$ cat src/rtl/turtle_io_pkg.sv
`default_nettype none
// ============================================================================
// Module      : turtle_io_pkg
// Description : Shared constants for the turtle I/O UART responder: register
//               offsets within the I/O window, STATUS bit positions and the
//               UART transmitter state encoding.
// Revision    : 1.0 - initial release
// ============================================================================
package turtle_io_pkg;

  // Register offsets inside the I/O window
  localparam int TX_DATA_OFS  = 0;
  localparam int STATUS_OFS   = 1;
  localparam int BAUD_DIV_OFS = 2;
  localparam int GPIO_OUT_OFS = 3;

  // STATUS register bit positions
  localparam int ST_FULL_BIT  = 0;
  localparam int ST_EMPTY_BIT = 1;
  localparam int ST_BUSY_BIT  = 2;
  localparam int ST_CNT_LSB   = 3;
  localparam int ST_CNT_MSB   = 5;
  localparam int ST_OVF_BIT   = 6;

  typedef enum logic [1:0] {
    IDLE  = 2'd0,
    START = 2'd1,
    DATA  = 2'd2,
    STOP  = 2'd3
  } uart_tx_state_e;

endpackage
`default_nettype wire

$ cat src/rtl/turtle_sync_fifo.sv
`default_nettype none
// ============================================================================
// Module      : turtle_sync_fifo
// Description : Single-clock FIFO with an explicit occupancy counter and a
//               combinational head output (first-word fall-through).
// Ports       : clk, reset_n     - clock, async active-low reset
//               push_i, wdata_i  - write request and data
//               pop_i            - remove head (ignored when empty)
//               rdata_o          - current head entry
//               full_o, empty_o  - occupancy flags
//               count_o          - number of stored entries (0..DEPTH)
// Revision    : 1.0 - initial release
// ============================================================================
module turtle_sync_fifo #(
  parameter int WIDTH = 8,
  parameter int DEPTH = 4,
  localparam int PTR_W = $clog2(DEPTH),
  localparam int CNT_W = $clog2(DEPTH) + 1
) (
  input  logic             clk,
  input  logic             reset_n,
  input  logic             push_i,
  input  logic [WIDTH-1:0] wdata_i,
  input  logic             pop_i,
  output logic [WIDTH-1:0] rdata_o,
  output logic             full_o,
  output logic             empty_o,
  output logic [CNT_W-1:0] count_o
);

  logic [WIDTH-1:0] mem_q [DEPTH];
  logic [PTR_W-1:0] wr_ptr_q, wr_ptr_d;
  logic [PTR_W-1:0] rd_ptr_q, rd_ptr_d;
  logic [CNT_W-1:0] count_q, count_d;
  logic             do_push;
  logic             do_pop;

  assign full_o  = (count_q == CNT_W'(DEPTH));
  assign empty_o = (count_q == '0);
  assign count_o = count_q;
  assign rdata_o = mem_q[rd_ptr_q];

  assign do_pop  = pop_i && !empty_o;
  // A full FIFO still accepts a push when the head leaves in the same cycle.
  assign do_push = push_i && (!full_o || do_pop);

  always_comb begin
    wr_ptr_d = wr_ptr_q;
    rd_ptr_d = rd_ptr_q;
    count_d  = count_q;
    // Power-of-two depth lets the pointers wrap naturally.
    if (do_push) wr_ptr_d = wr_ptr_q + 1'b1;
    if (do_pop)  rd_ptr_d = rd_ptr_q + 1'b1;
    case ({do_push, do_pop})
      2'b10:   count_d = count_q + 1'b1;
      2'b01:   count_d = count_q - 1'b1;
      default: count_d = count_q;
    endcase
  end

  always_ff @(posedge clk or negedge reset_n) begin
    if (!reset_n) begin
      wr_ptr_q <= '0;
      rd_ptr_q <= '0;
      count_q  <= '0;
    end else begin
      wr_ptr_q <= wr_ptr_d;
      rd_ptr_q <= rd_ptr_d;
      count_q  <= count_d;
    end
  end

  // Storage needs no reset: entries are only read after being written.
  always_ff @(posedge clk) begin
    if (do_push) mem_q[wr_ptr_q] <= wdata_i;
  end

endmodule
`default_nettype wire

$ cat src/rtl/turtle_io_uart_responder.sv
`default_nettype none
// ============================================================================
// Module      : turtle_io_uart_responder
// Description : External I/O bus responder. Decodes an aligned I/O window,
//               steers int_mem_select and serves TX_DATA, STATUS, BAUD_DIV and
//               GPIO_OUT registers. Transmits queued bytes as 8N1 frames.
// Ports       : clk, reset_n            - clock, async active-low reset
//               data_addr, write_enable,
//               write_data              - bus request from the core
//               read_data               - combinational read data
//               int_mem_select          - 0 when the address is in the window
//               uart_tx                 - serial output, idle high
//               gpio_out                - GPIO output register
// Revision    : 1.0 - initial release
// ============================================================================
module turtle_io_uart_responder
  import turtle_io_pkg::*;
#(
  parameter int                  DATA_W           = 8,
  parameter int                  D_ADDR_W         = 12,
  parameter logic [D_ADDR_W-1:0] IO_BASE          = 12'hF00,
  parameter int                  IO_WINDOW_W      = 4,
  parameter int                  TX_FIFO_DEPTH    = 4,
  parameter logic [DATA_W-1:0]   DEFAULT_BAUD_DIV = 8'd103
) (
  input  logic                clk,
  input  logic                reset_n,
  input  logic [D_ADDR_W-1:0] data_addr,
  input  logic                write_enable,
  input  logic [DATA_W-1:0]   write_data,
  output logic [DATA_W-1:0]   read_data,
  output logic                int_mem_select,
  output logic                uart_tx,
  output logic [DATA_W-1:0]   gpio_out
);

  localparam int CNT_W = $clog2(TX_FIFO_DEPTH) + 1;

  // ---------------------------------------------------------------- decode
  logic                   hit;
  logic [IO_WINDOW_W-1:0] ofs;
  logic                   wr_en;
  logic                   push_req;

  assign hit            = (data_addr[D_ADDR_W-1:IO_WINDOW_W] == IO_BASE[D_ADDR_W-1:IO_WINDOW_W]);
  assign ofs            = data_addr[IO_WINDOW_W-1:0];
  assign int_mem_select = !hit;
  assign wr_en          = hit && write_enable;
  assign push_req       = wr_en && (ofs == IO_WINDOW_W'(TX_DATA_OFS));

  // ---------------------------------------------------------------- state
  logic [DATA_W-1:0] baud_q, baud_d;
  logic [DATA_W-1:0] gpio_q, gpio_d;
  logic              ovf_q, ovf_d;
  uart_tx_state_e    state_q, state_d;
  logic [DATA_W-1:0] cnt_q, cnt_d;
  logic [2:0]        bit_idx_q, bit_idx_d;
  logic [DATA_W-1:0] shift_q, shift_d;

  // ---------------------------------------------------------------- FIFO
  logic [DATA_W-1:0] fifo_rdata;
  logic              fifo_full;
  logic              fifo_empty;
  logic [CNT_W-1:0]  fifo_count;
  logic              pop;

  // The transmitter takes the head whenever it is idle and data is waiting.
  assign pop = (state_q == IDLE) && !fifo_empty;

  turtle_sync_fifo #(
    .WIDTH (DATA_W),
    .DEPTH (TX_FIFO_DEPTH)
  ) u_tx_fifo (
    .clk     (clk),
    .reset_n (reset_n),
    .push_i  (push_req),
    .wdata_i (write_data),
    .pop_i   (pop),
    .rdata_o (fifo_rdata),
    .full_o  (fifo_full),
    .empty_o (fifo_empty),
    .count_o (fifo_count)
  );

  // ---------------------------------------------------------------- registers
  always_comb begin
    baud_d = baud_q;
    gpio_d = gpio_q;
    ovf_d  = ovf_q;
    if (wr_en && ofs == IO_WINDOW_W'(BAUD_DIV_OFS)) baud_d = write_data;
    if (wr_en && ofs == IO_WINDOW_W'(GPIO_OUT_OFS)) gpio_d = write_data;
    if (wr_en && ofs == IO_WINDOW_W'(STATUS_OFS) && write_data[ST_OVF_BIT]) ovf_d = 1'b0;
    // A dropped push outranks a simultaneous clear so no loss goes unreported.
    if (push_req && fifo_full && !pop) ovf_d = 1'b1;
  end

  // ---------------------------------------------------------------- TX FSM
  // Every bit holds for baud+1 clocks; the divider is sampled only on reload,
  // so a BAUD_DIV change lets the current bit finish at the old rate.
  always_comb begin
    state_d   = state_q;
    cnt_d     = cnt_q;
    bit_idx_d = bit_idx_q;
    shift_d   = shift_q;
    uart_tx   = 1'b1;
    case (state_q)
      IDLE: begin
        if (!fifo_empty) begin
          shift_d = fifo_rdata;
          cnt_d   = baud_q;
          state_d = START;
        end
      end
      START: begin
        uart_tx = 1'b0;
        if (cnt_q == '0) begin
          cnt_d     = baud_q;
          bit_idx_d = 3'd0;
          state_d   = DATA;
        end else begin
          cnt_d = cnt_q - 1'b1;
        end
      end
      DATA: begin
        uart_tx = shift_q[bit_idx_q];
        if (cnt_q == '0) begin
          cnt_d = baud_q;
          if (bit_idx_q == 3'd7) state_d = STOP;
          else                   bit_idx_d = bit_idx_q + 1'b1;
        end else begin
          cnt_d = cnt_q - 1'b1;
        end
      end
      STOP: begin
        if (cnt_q == '0) state_d = IDLE;
        else             cnt_d   = cnt_q - 1'b1;
      end
      default: state_d = IDLE;
    endcase
  end

  always_ff @(posedge clk or negedge reset_n) begin
    if (!reset_n) begin
      baud_q    <= DEFAULT_BAUD_DIV;
      gpio_q    <= '0;
      ovf_q     <= 1'b0;
      state_q   <= IDLE;
      cnt_q     <= '0;
      bit_idx_q <= '0;
      shift_q   <= '0;
    end else begin
      baud_q    <= baud_d;
      gpio_q    <= gpio_d;
      ovf_q     <= ovf_d;
      state_q   <= state_d;
      cnt_q     <= cnt_d;
      bit_idx_q <= bit_idx_d;
      shift_q   <= shift_d;
    end
  end

  assign gpio_out = gpio_q;

  // ---------------------------------------------------------------- read mux
  logic [DATA_W-1:0] status;

  always_comb begin
    status                         = '0;
    status[ST_FULL_BIT]            = fifo_full;
    status[ST_EMPTY_BIT]           = fifo_empty;
    status[ST_BUSY_BIT]            = (state_q != IDLE);
    status[ST_CNT_MSB:ST_CNT_LSB]  = 3'(fifo_count);
    status[ST_OVF_BIT]             = ovf_q;
  end

  always_comb begin
    read_data = '0;
    if (hit) begin
      case (ofs)
        IO_WINDOW_W'(STATUS_OFS):   read_data = status;
        IO_WINDOW_W'(BAUD_DIV_OFS): read_data = baud_q;
        IO_WINDOW_W'(GPIO_OUT_OFS): read_data = gpio_q;
        default:                    read_data = '0;
      endcase
    end
  end

endmodule
`default_nettype wire

$ cat config.mk
export PLATFORM = asap7
export DESIGN_NAME = turtle_io_uart_responder
export DESIGN_NICKNAME = d
export VERILOG_FILES = /design/src/rtl/turtle_io_pkg.sv /design/src/rtl/turtle_sync_fifo.sv /design/src/rtl/turtle_io_uart_responder.sv
export SDC_FILE = /design/constraint.sdc
export NUM_CORES = 1
export LEC_CHECK = 0
export BUFFER_PORTS_ARGS = -buffer_cell BUFx2_ASAP7_75t_R
export CELL_PAD_IN_SITES_DETAIL_PLACEMENT = 0
export CELL_PAD_IN_SITES_GLOBAL_PLACEMENT = 1
export CORE_MARGIN = 1.2
export CORE_UTILIZATION = 32
export CORNER = WC
export DETAILED_ROUTE_END_ITERATION = 8
export PLACE_DENSITY = 0.7
export SYNTH_ARGS = -nofsm -noshare
export SYNTH_HDL_FRONTEND = slang
export SYNTH_SLANG_ARGS = --single-unit
$ cat constraint.sdc
# times in ps, capacitances in fF
create_clock -name clk -period 780 [get_ports clk]
set_clock_uncertainty 5 [all_clocks]
set_input_delay 78 -clock clk [delete_from_list [all_inputs] [get_ports clk]]
set_output_delay 78 -clock clk [all_outputs]
set_load 3 [all_outputs]
==> results of run 1 <==
-- state kept, by name, indices dropped and copies added (netlist names) --
| signal | count |
|---|---|
| u_tx_fifo.mem_q | 32 |
| baud_q | 8 |
| cnt_q | 8 |
| gpio_out | 8 |
| shift_q | 8 |
| bit_idx_q | 3 |
| u_tx_fifo.count_o | 3 |
| state_q | 2 |
| u_tx_fifo.rd_ptr_q | 2 |
| u_tx_fifo.wr_ptr_q | 2 |
| ovf_q | 1 |
-- worst paths after layout --
path,slack (ps),startpoint,depth (start not counted),endpoint
max,195,bit_idx_q[1]$_DFFE_PN0P_,6,uart_tx
min,14,reset_n,1,u_tx_fifo.wr_ptr_q[1]$_DFFE_PN0P_
max reg2reg,205,state_q[1]$_DFFE_PN0P_,5,u_tx_fifo.count_o[2]$_DFFE_PN0P_
min reg2reg,78,cnt_q[3]$_DFFE_PN0P_,1,cnt_q[3]$_DFFE_PN0P_
max in group asynchronous,592,reset_n,2,u_tx_fifo.count_o[1]$_DFFE_PN0P_
min in group clk,19,write_data[0],2,u_tx_fifo.mem_q[2][0]$_DFFE_PP_
-- power by group through the flow --
stage | registers (W) | logic (W) | clock network, W
floorplan | 0.0000890 | 0.00000661 | 0
global route | 0.0000865 | 0.0000112 | 0.0000651
global placement | 0.0000894 | 0.0000104 | 0
CTS | 0.0000863 | 0.0000106 | 0.0000618
detailed placement | 0.0000894 | 0.0000106 | 0
finish | 0.0000863 | 0.0000105 | 0.0000607
-- metrics by stage --
step,cells,util,hold WS (ps),setup slack [ps],instance area [sq um]
after CTS,617,0.369,13.4,191,68.8
after detailed placement,601,0.355,79.7,209,66.3
after global placement,601,0.355,79.3,218,66.3
final,617,0.369,14.0,195,68.8
after floorplan,491,-,30.2,309,63.8
after global routing,617,0.369,11.2,172,68.8
-- synth_stat cells, drive strengths merged --
| library cell | n |
|---|---|
| AND2 | 18 |
| AND3 | 9 |
| AND4 | 9 |
| AO21 | 18 |
| AO221 | 6 |
| AO31 | 1 |
| AO32 | 3 |
| AOI21 | 11 |
| AOI211 | 2 |
| AOI22 | 2 |
| BUF | 32 |
| DFFASRHQN | 45 |
| DFFHQN | 32 |
| INV | 41 |
| NAND2 | 80 |
| NAND3 | 1 |
| NOR2 | 13 |
| OA21 | 62 |
| OA211 | 19 |
| OA22 | 1 |
| OAI21 | 11 |
| OAI22 | 1 |
| OR2 | 4 |
| OR3 | 6 |
| OR4 | 4 |
| OR5 | 8 |
| TIEHI | 1 |
| XNOR2 | 7 |
-- worst max-delay path: stages (launching register included) --
cell and delay [ps]:
DFFASRHQNx1 157, NAND2x1 25, OA211x2 57, OA21x2 38, OR4x1 58, OA21x2 29
BUFx2 38
-- kinds of logic after synthesis --
family	count (synthesis)	share of synthesized area
buffers and inverters	73	0.0853
AOI/OAI and AO/OA	137	0.244
other	1	0.000707
xor gates and xnor gates	7	0.0181
and+or+nand+nor	152	0.226
DFF	77	0.427
-- layout make-up --
cell class                 instances  share of cell area
sequential                        77               0.384
tie                               45              0.0286
multi-input combinational        296               0.438
tap                              100              0.0424
inverter                          41              0.0261
timing repair buffer              42              0.0445
clock buffer                       9              0.0134
clock inverter                     7              0.0231
-- routing by layer --
layer	global-route usage	vias up
M7	0	-
M6	0	0
M5	0.0210	0
M4	0.0136	48
M3	0.114	174
M2	0.133	2364
M1	-	1602
==> impl_metrics.ini, run 1 <==
[outcome]
status = finished, final reports clean

[routing]
first_pass_iters = 4
wire_per_inst_um = 1.97
drcViolationCount = 0
antenna_left = 0
wl_m3_um = 607
drt_iter0_drc = 100
vias = 4188
routed.top_layer = M5
wl_m2_um = 502
drt-total-wl_um = 1220
detail_route.vias_per_cell = 6.79
wl_m4_um = 65

[global_routing]
grt_max_degree = 33
grt_first_pass_wirelength_um = 1950
grtUsageTotal = 0.0577
overflow = 0
grt_pass1_vias = 3826

[setup_path]
cp.arrival_ps = 502
crit_path_start_kind = register
cp_data_required_time_ps = 697
cp_max_fo = 12
crit_type = register to output pin
endpoint_kind = output pin

[yosys]
synth-seq-area-share = 0.427
synthTopCellsByArea = DFFASRHQNx1, DFFHQNx1, NAND2x1, OA21x2, OA211x2
syn_avg_cell_area_sq_um = 0.138
yosysUniqueCellTypes = 35
ys_ff_latch = 77
yosysTopAreaCell = DFFASRHQNx1
synth_cells = 447
synth_top_area_frac = 0.276
synthesis.area_sq_um = 61.9
yosysWarnings = 1

[sta]
final_hold_viol_count = 0
slew_headroom = 0.257
finalCritPeriodShare = 0.750
rsz0062_at_grt = false
max_freq_ghz = 1.71
tns_ps = 0
setup_viol = 0
drv_slew = 0
worst_slew_pin_slew_ps = 238
final.min_clock_period_ps = 585

[pwr]
clockPowerShare = 0.385
peakVddDrop_uv = 719
switching_power_w = 0.0000474
power_frac_seq = 0.548
power_density_nw_per_um2 = 2290
leakagePower_nw = 818
intPower_w = 0.000109
power_frac_comb = 0.067
switching_share = 0.301
p_total_w = 0.000158

[finish]
multi_input_area_sq_um = 30.2
final_common_cell = NAND2x1
ff_latch_area_sq_um = 26.4
mostFrequentLayoutCells = NAND2x1, OA21x2, DFFASRHQNx1, TIEHIx1, BUFx2
num-fill-cells = 933
diodes = 0
drive_gt1_frac = 0.344
syn2layout_area_growth_pct = 11.2
finish.net_count = 535

[worst_hold_path]
worstHoldPathType = input port to async pin

[place]
gp_congestion = 0.546
portBuffers = 40
dp_hpwl_um = 888

[die]
die_h_um = 16.3
dieArea_sq_um = 266
std_cell_rows = 50
die-width_um = 16.3
core_area_sq_um = 187
ios = 41
start_util = 0.331

[clock_tree]
post-cts-setup-buffer-count = 0
cts.sinks = 77
ctsHoldBuffers = 0
clock_latency_ps = 98
cts-resized-gates = 0
cts-htree-levels = 3
cts-root-buf = BUFx4
clkTransAtPathRegs_ps = 45
cts_tree = built
cts_buffers = 9
cts_buffer_depth = 2

[run]
max_cap_viol_count = 0
Note: power is estimated with default switching activity, not from simulation.
==> inputs of run 2 (changes only) <==
--- a/config.mk
+++ b/config.mk
@@ -5,6 +5,7 @@
 export SDC_FILE = /design/constraint.sdc
 export NUM_CORES = 1
 export LEC_CHECK = 0
+export ABC_AREA = 1
 export BUFFER_PORTS_ARGS = -buffer_cell BUFx2_ASAP7_75t_R
 export CELL_PAD_IN_SITES_DETAIL_PLACEMENT = 0
 export CELL_PAD_IN_SITES_GLOBAL_PLACEMENT = 1
@@ -12,7 +13,7 @@
 export CORE_UTILIZATION = 32
 export CORNER = WC
 export DETAILED_ROUTE_END_ITERATION = 8
-export PLACE_DENSITY = 0.7
+export PLACE_DENSITY = 0.72
 export SYNTH_ARGS = -nofsm -noshare
 export SYNTH_HDL_FRONTEND = slang
 export SYNTH_SLANG_ARGS = --single-unit
==> constraint.sdc (replaced) <==
# times in ps, capacitances in fF
create_clock -name clk -period 490 [get_ports clk]
set_clock_uncertainty 5 [all_clocks]
set_input_delay 49 -clock clk [delete_from_list [all_inputs] [get_ports clk]]
set_output_delay 49 -clock clk [all_outputs]
set_load 3 [all_outputs]
==> run 2 against run 1 <==
  * Sequential share of layout area fell by 1.3 points
  * Flip-flop and latch count unchanged
  * Worst setup slack worse by 170 ps
  * Critical endpoint is now read_data[1]
==> impl_metrics.ini, run 2 <==
[setup_path]
endpoint_kind = output pin
crit_path_start_kind = register
cp_max_fo = 3
cp-startpoint = u_tx_fifo.count_o[0]$_DFFE_PN0P_
r2r-start = cnt_q[1]$_DFFE_PN0P_
r2r_end = cnt_q[0]$_DFFE_PN0P_
slowest_delay_ps = 111
reg2reg_depth = 7
cp_data_required_time_ps = 436
crit_chain = NAND2x1 -> INVx2 -> NAND2x2 -> NOR2x1 -> OA21x2 -> BUFx2
cp-endpoint = read_data[1]
reg2reg_slack_ps = 34
crit_slowest_cell = DFFASRHQNx1
crit_type = register to output pin
cp.arrival_ps = 413

[die]
std_cell_rows = 51
start_util = 0.326
die-width_um = 16.4
ios = 41
core_area_sq_um = 192
die_h_um = 16.4
dieArea_sq_um = 268

[global_routing]
overflow = 0
grt_max_degree = 35
grt_first_pass_wirelength_um = 1940
grt_pass1_vias = 3850
grtUsageTotal = 0.0571

[finish]
finish.net_count = 571
utilization = 0.372
syn2layout_area_growth_pct = 13.9
final_cells = 655
diodes = 0
final_common_cell = AO21x1
mostFrequentLayoutCells = AO21x1, INVx1, BUFx2
largest-register = u_tx_fifo.mem_q
drive_gt1_frac = 0.250
largest_reg_flops = 32

[sta]
tns_ps = 0
slew_headroom = 0.234
finalCritPeriodShare = 0.953
finalWorstSetupSlack_ps = 23.1
rsz0062_at_grt = false
max_freq_ghz = 2.14
setup_viol = 0
final_hold_viol_count = 0
drv_slew = 0
final.min_clock_period_ps = 467
worst_slew_pin_slew_ps = 245

[routing]
wl_m3_um = 568
wire_per_inst_um = 1.85
antenna_left = 0
drt-total-wl_um = 1210
vias = 4170
detail_route.vias_per_cell = 6.37
wl_m2_um = 512
first_pass_iters = 4
drt_iter0_drc = 123
wl_m4_um = 98
drcViolationCount = 0

[yosys]
ys_ff_latch = 77
synthTopCellsByArea = DFFASRHQNx1, DFFHQNx1, AO21x1, OAI21x1, NOR2x1
ys_async_sr_fraction = 0.584
yosysMostFrequentCell = AO21x1
yosysTopAreaCell = DFFASRHQNx1
yosysUniqueCellTypes = 33
synthesis.area_sq_um = 62.6
synth_ff_type = DFFASRHQNx1
syn_avg_cell_area_sq_um = 0.138
synth_common_cells = AO21x1, INVx1, NOR2x1, DFFASRHQNx1, OAI21x1
synth-seq-area-share = 0.422
yosysWarnings = 1
synth_cells = 455
synth_top_area_frac = 0.273

[clock_tree]
cts.sinks = 77
cts-htree-levels = 3
cts_buffer_depth = 2
cts_buffers = 9
clkTransAtPathRegs_ps = 39
clock_latency_ps = 96
cts-root-buf = BUFx4
cts_tree = built

[place]
dp_hpwl_um = 936
dp_cells = 635
portBuffers = 40
pre_cts_slack_ps = 40.2
gp_congestion = 0.583

[pwr]
peakVddDrop_uv = 1590
power_density_nw_per_um2 = 6640
leakagePower_nw = 770

[worst_hold_path]
worstHoldPathType = input port to async pin

[run]
max_cap_viol_count = 0

[outcome]
status = finished, final reports clean
-- run 2: timing repair --
item	4_1_cts	5_1_grt
endpoints found under the hold margin	28	0
setup buffers	2	1
hold buffers	1	0
endpoints found under the setup margin	1	2
gates resized for setup	0	3
-- run 2: logic make-up (layout without fill, tap and decap cells) --
family	Yosys count	count (layout)	synth area share
AOI/OAI and AO/OA	170	170	0.285
xor gates and xnor gates	11	11	0.0282
buffers and inverters	75	129	0.0738
DFF	77	77	0.422
other	1	45	0.000699
and+or+nand+nor	121	121	0.190
-- run 2: cell type report --
class / instances / area (sq um)
Tap cell: 102 / 2.97
Fill cell: 909 / 121
Tie cell: 45 / 1.97
Multi-Input combinational cell: 302 / 31.6
Timing Repair Buffer: 53 / 3.95
Clock inverter: 7 / 0.729
Clock buffer: 9 / 0.919
Inverter: 60 / 2.77
Sequential cell: 77 / 26.4
-- run 2: worst max-delay path: cells and delay by family, from the launching register on --
kind / cells / cell delay (ps)
AOI/OAI and AO/OA: 1 / 40
DFF: 1 / 111
buffers and inverters: 2 / 65
and+or+nand+nor: 3 / 102
-- run 2: metal layers --
| metal | global-route usage | vias to the layer above | part of all wire |
|---|---|---|---|
| M1 | - | 1643 | - |
| M2 | 0.137 | 2309 | 0.42 |
| M3 | 0.108 | 185 | 0.47 |
| M4 | 0.0185 | 33 | 0.081 |
| M5 | 0.0162 | 0 | 0.029 |
| M6 | 0 | 0 | 0 |
| M7 | 0 | - | 0 |
-- run 2: stage by stage --
step / instance area (sq um) / total power [W] / hold slack, ps
final: 71.3 / 0.000474 / 14.1
after global routing: 71.3 / 0.000495 / 10.3
after CTS: 71.1 / 0.000475 / 10.5
after detailed placement: 69.2 / 0.000381 / 79.8
after global placement: 69.2 / 0.000379 / 78.0
after floorplan: 64.5 / 0.000357 / 1.16
-- run 2: report_power, final --
group	internal, W	switching (W)	total, W
Sequential	0.000163	0.0000186	0.000182
Combinational	0.0000928	0.000106	0.000199
Clock	0.0000336	0.0000589	0.0000925
-- run 2: how the worst min path moves through the flow --
stage                     slack, ps                               to  depth (start not counted)
final                            14             cnt_q[1]$_DFFE_PN0P_                          2
after global routing             10  u_tx_fifo.mem_q[2][7]$_DFFE_PP_                          3
after CTS                        10  u_tx_fifo.mem_q[1][7]$_DFFE_PP_                          3
after detailed placement         80           shift_q[4]$_DFFE_PN0P_                          1
after global placement           78           shift_q[3]$_DFFE_PN0P_                          1
after floorplan                   1            baud_q[0]$_DFFE_PN1P_                          0
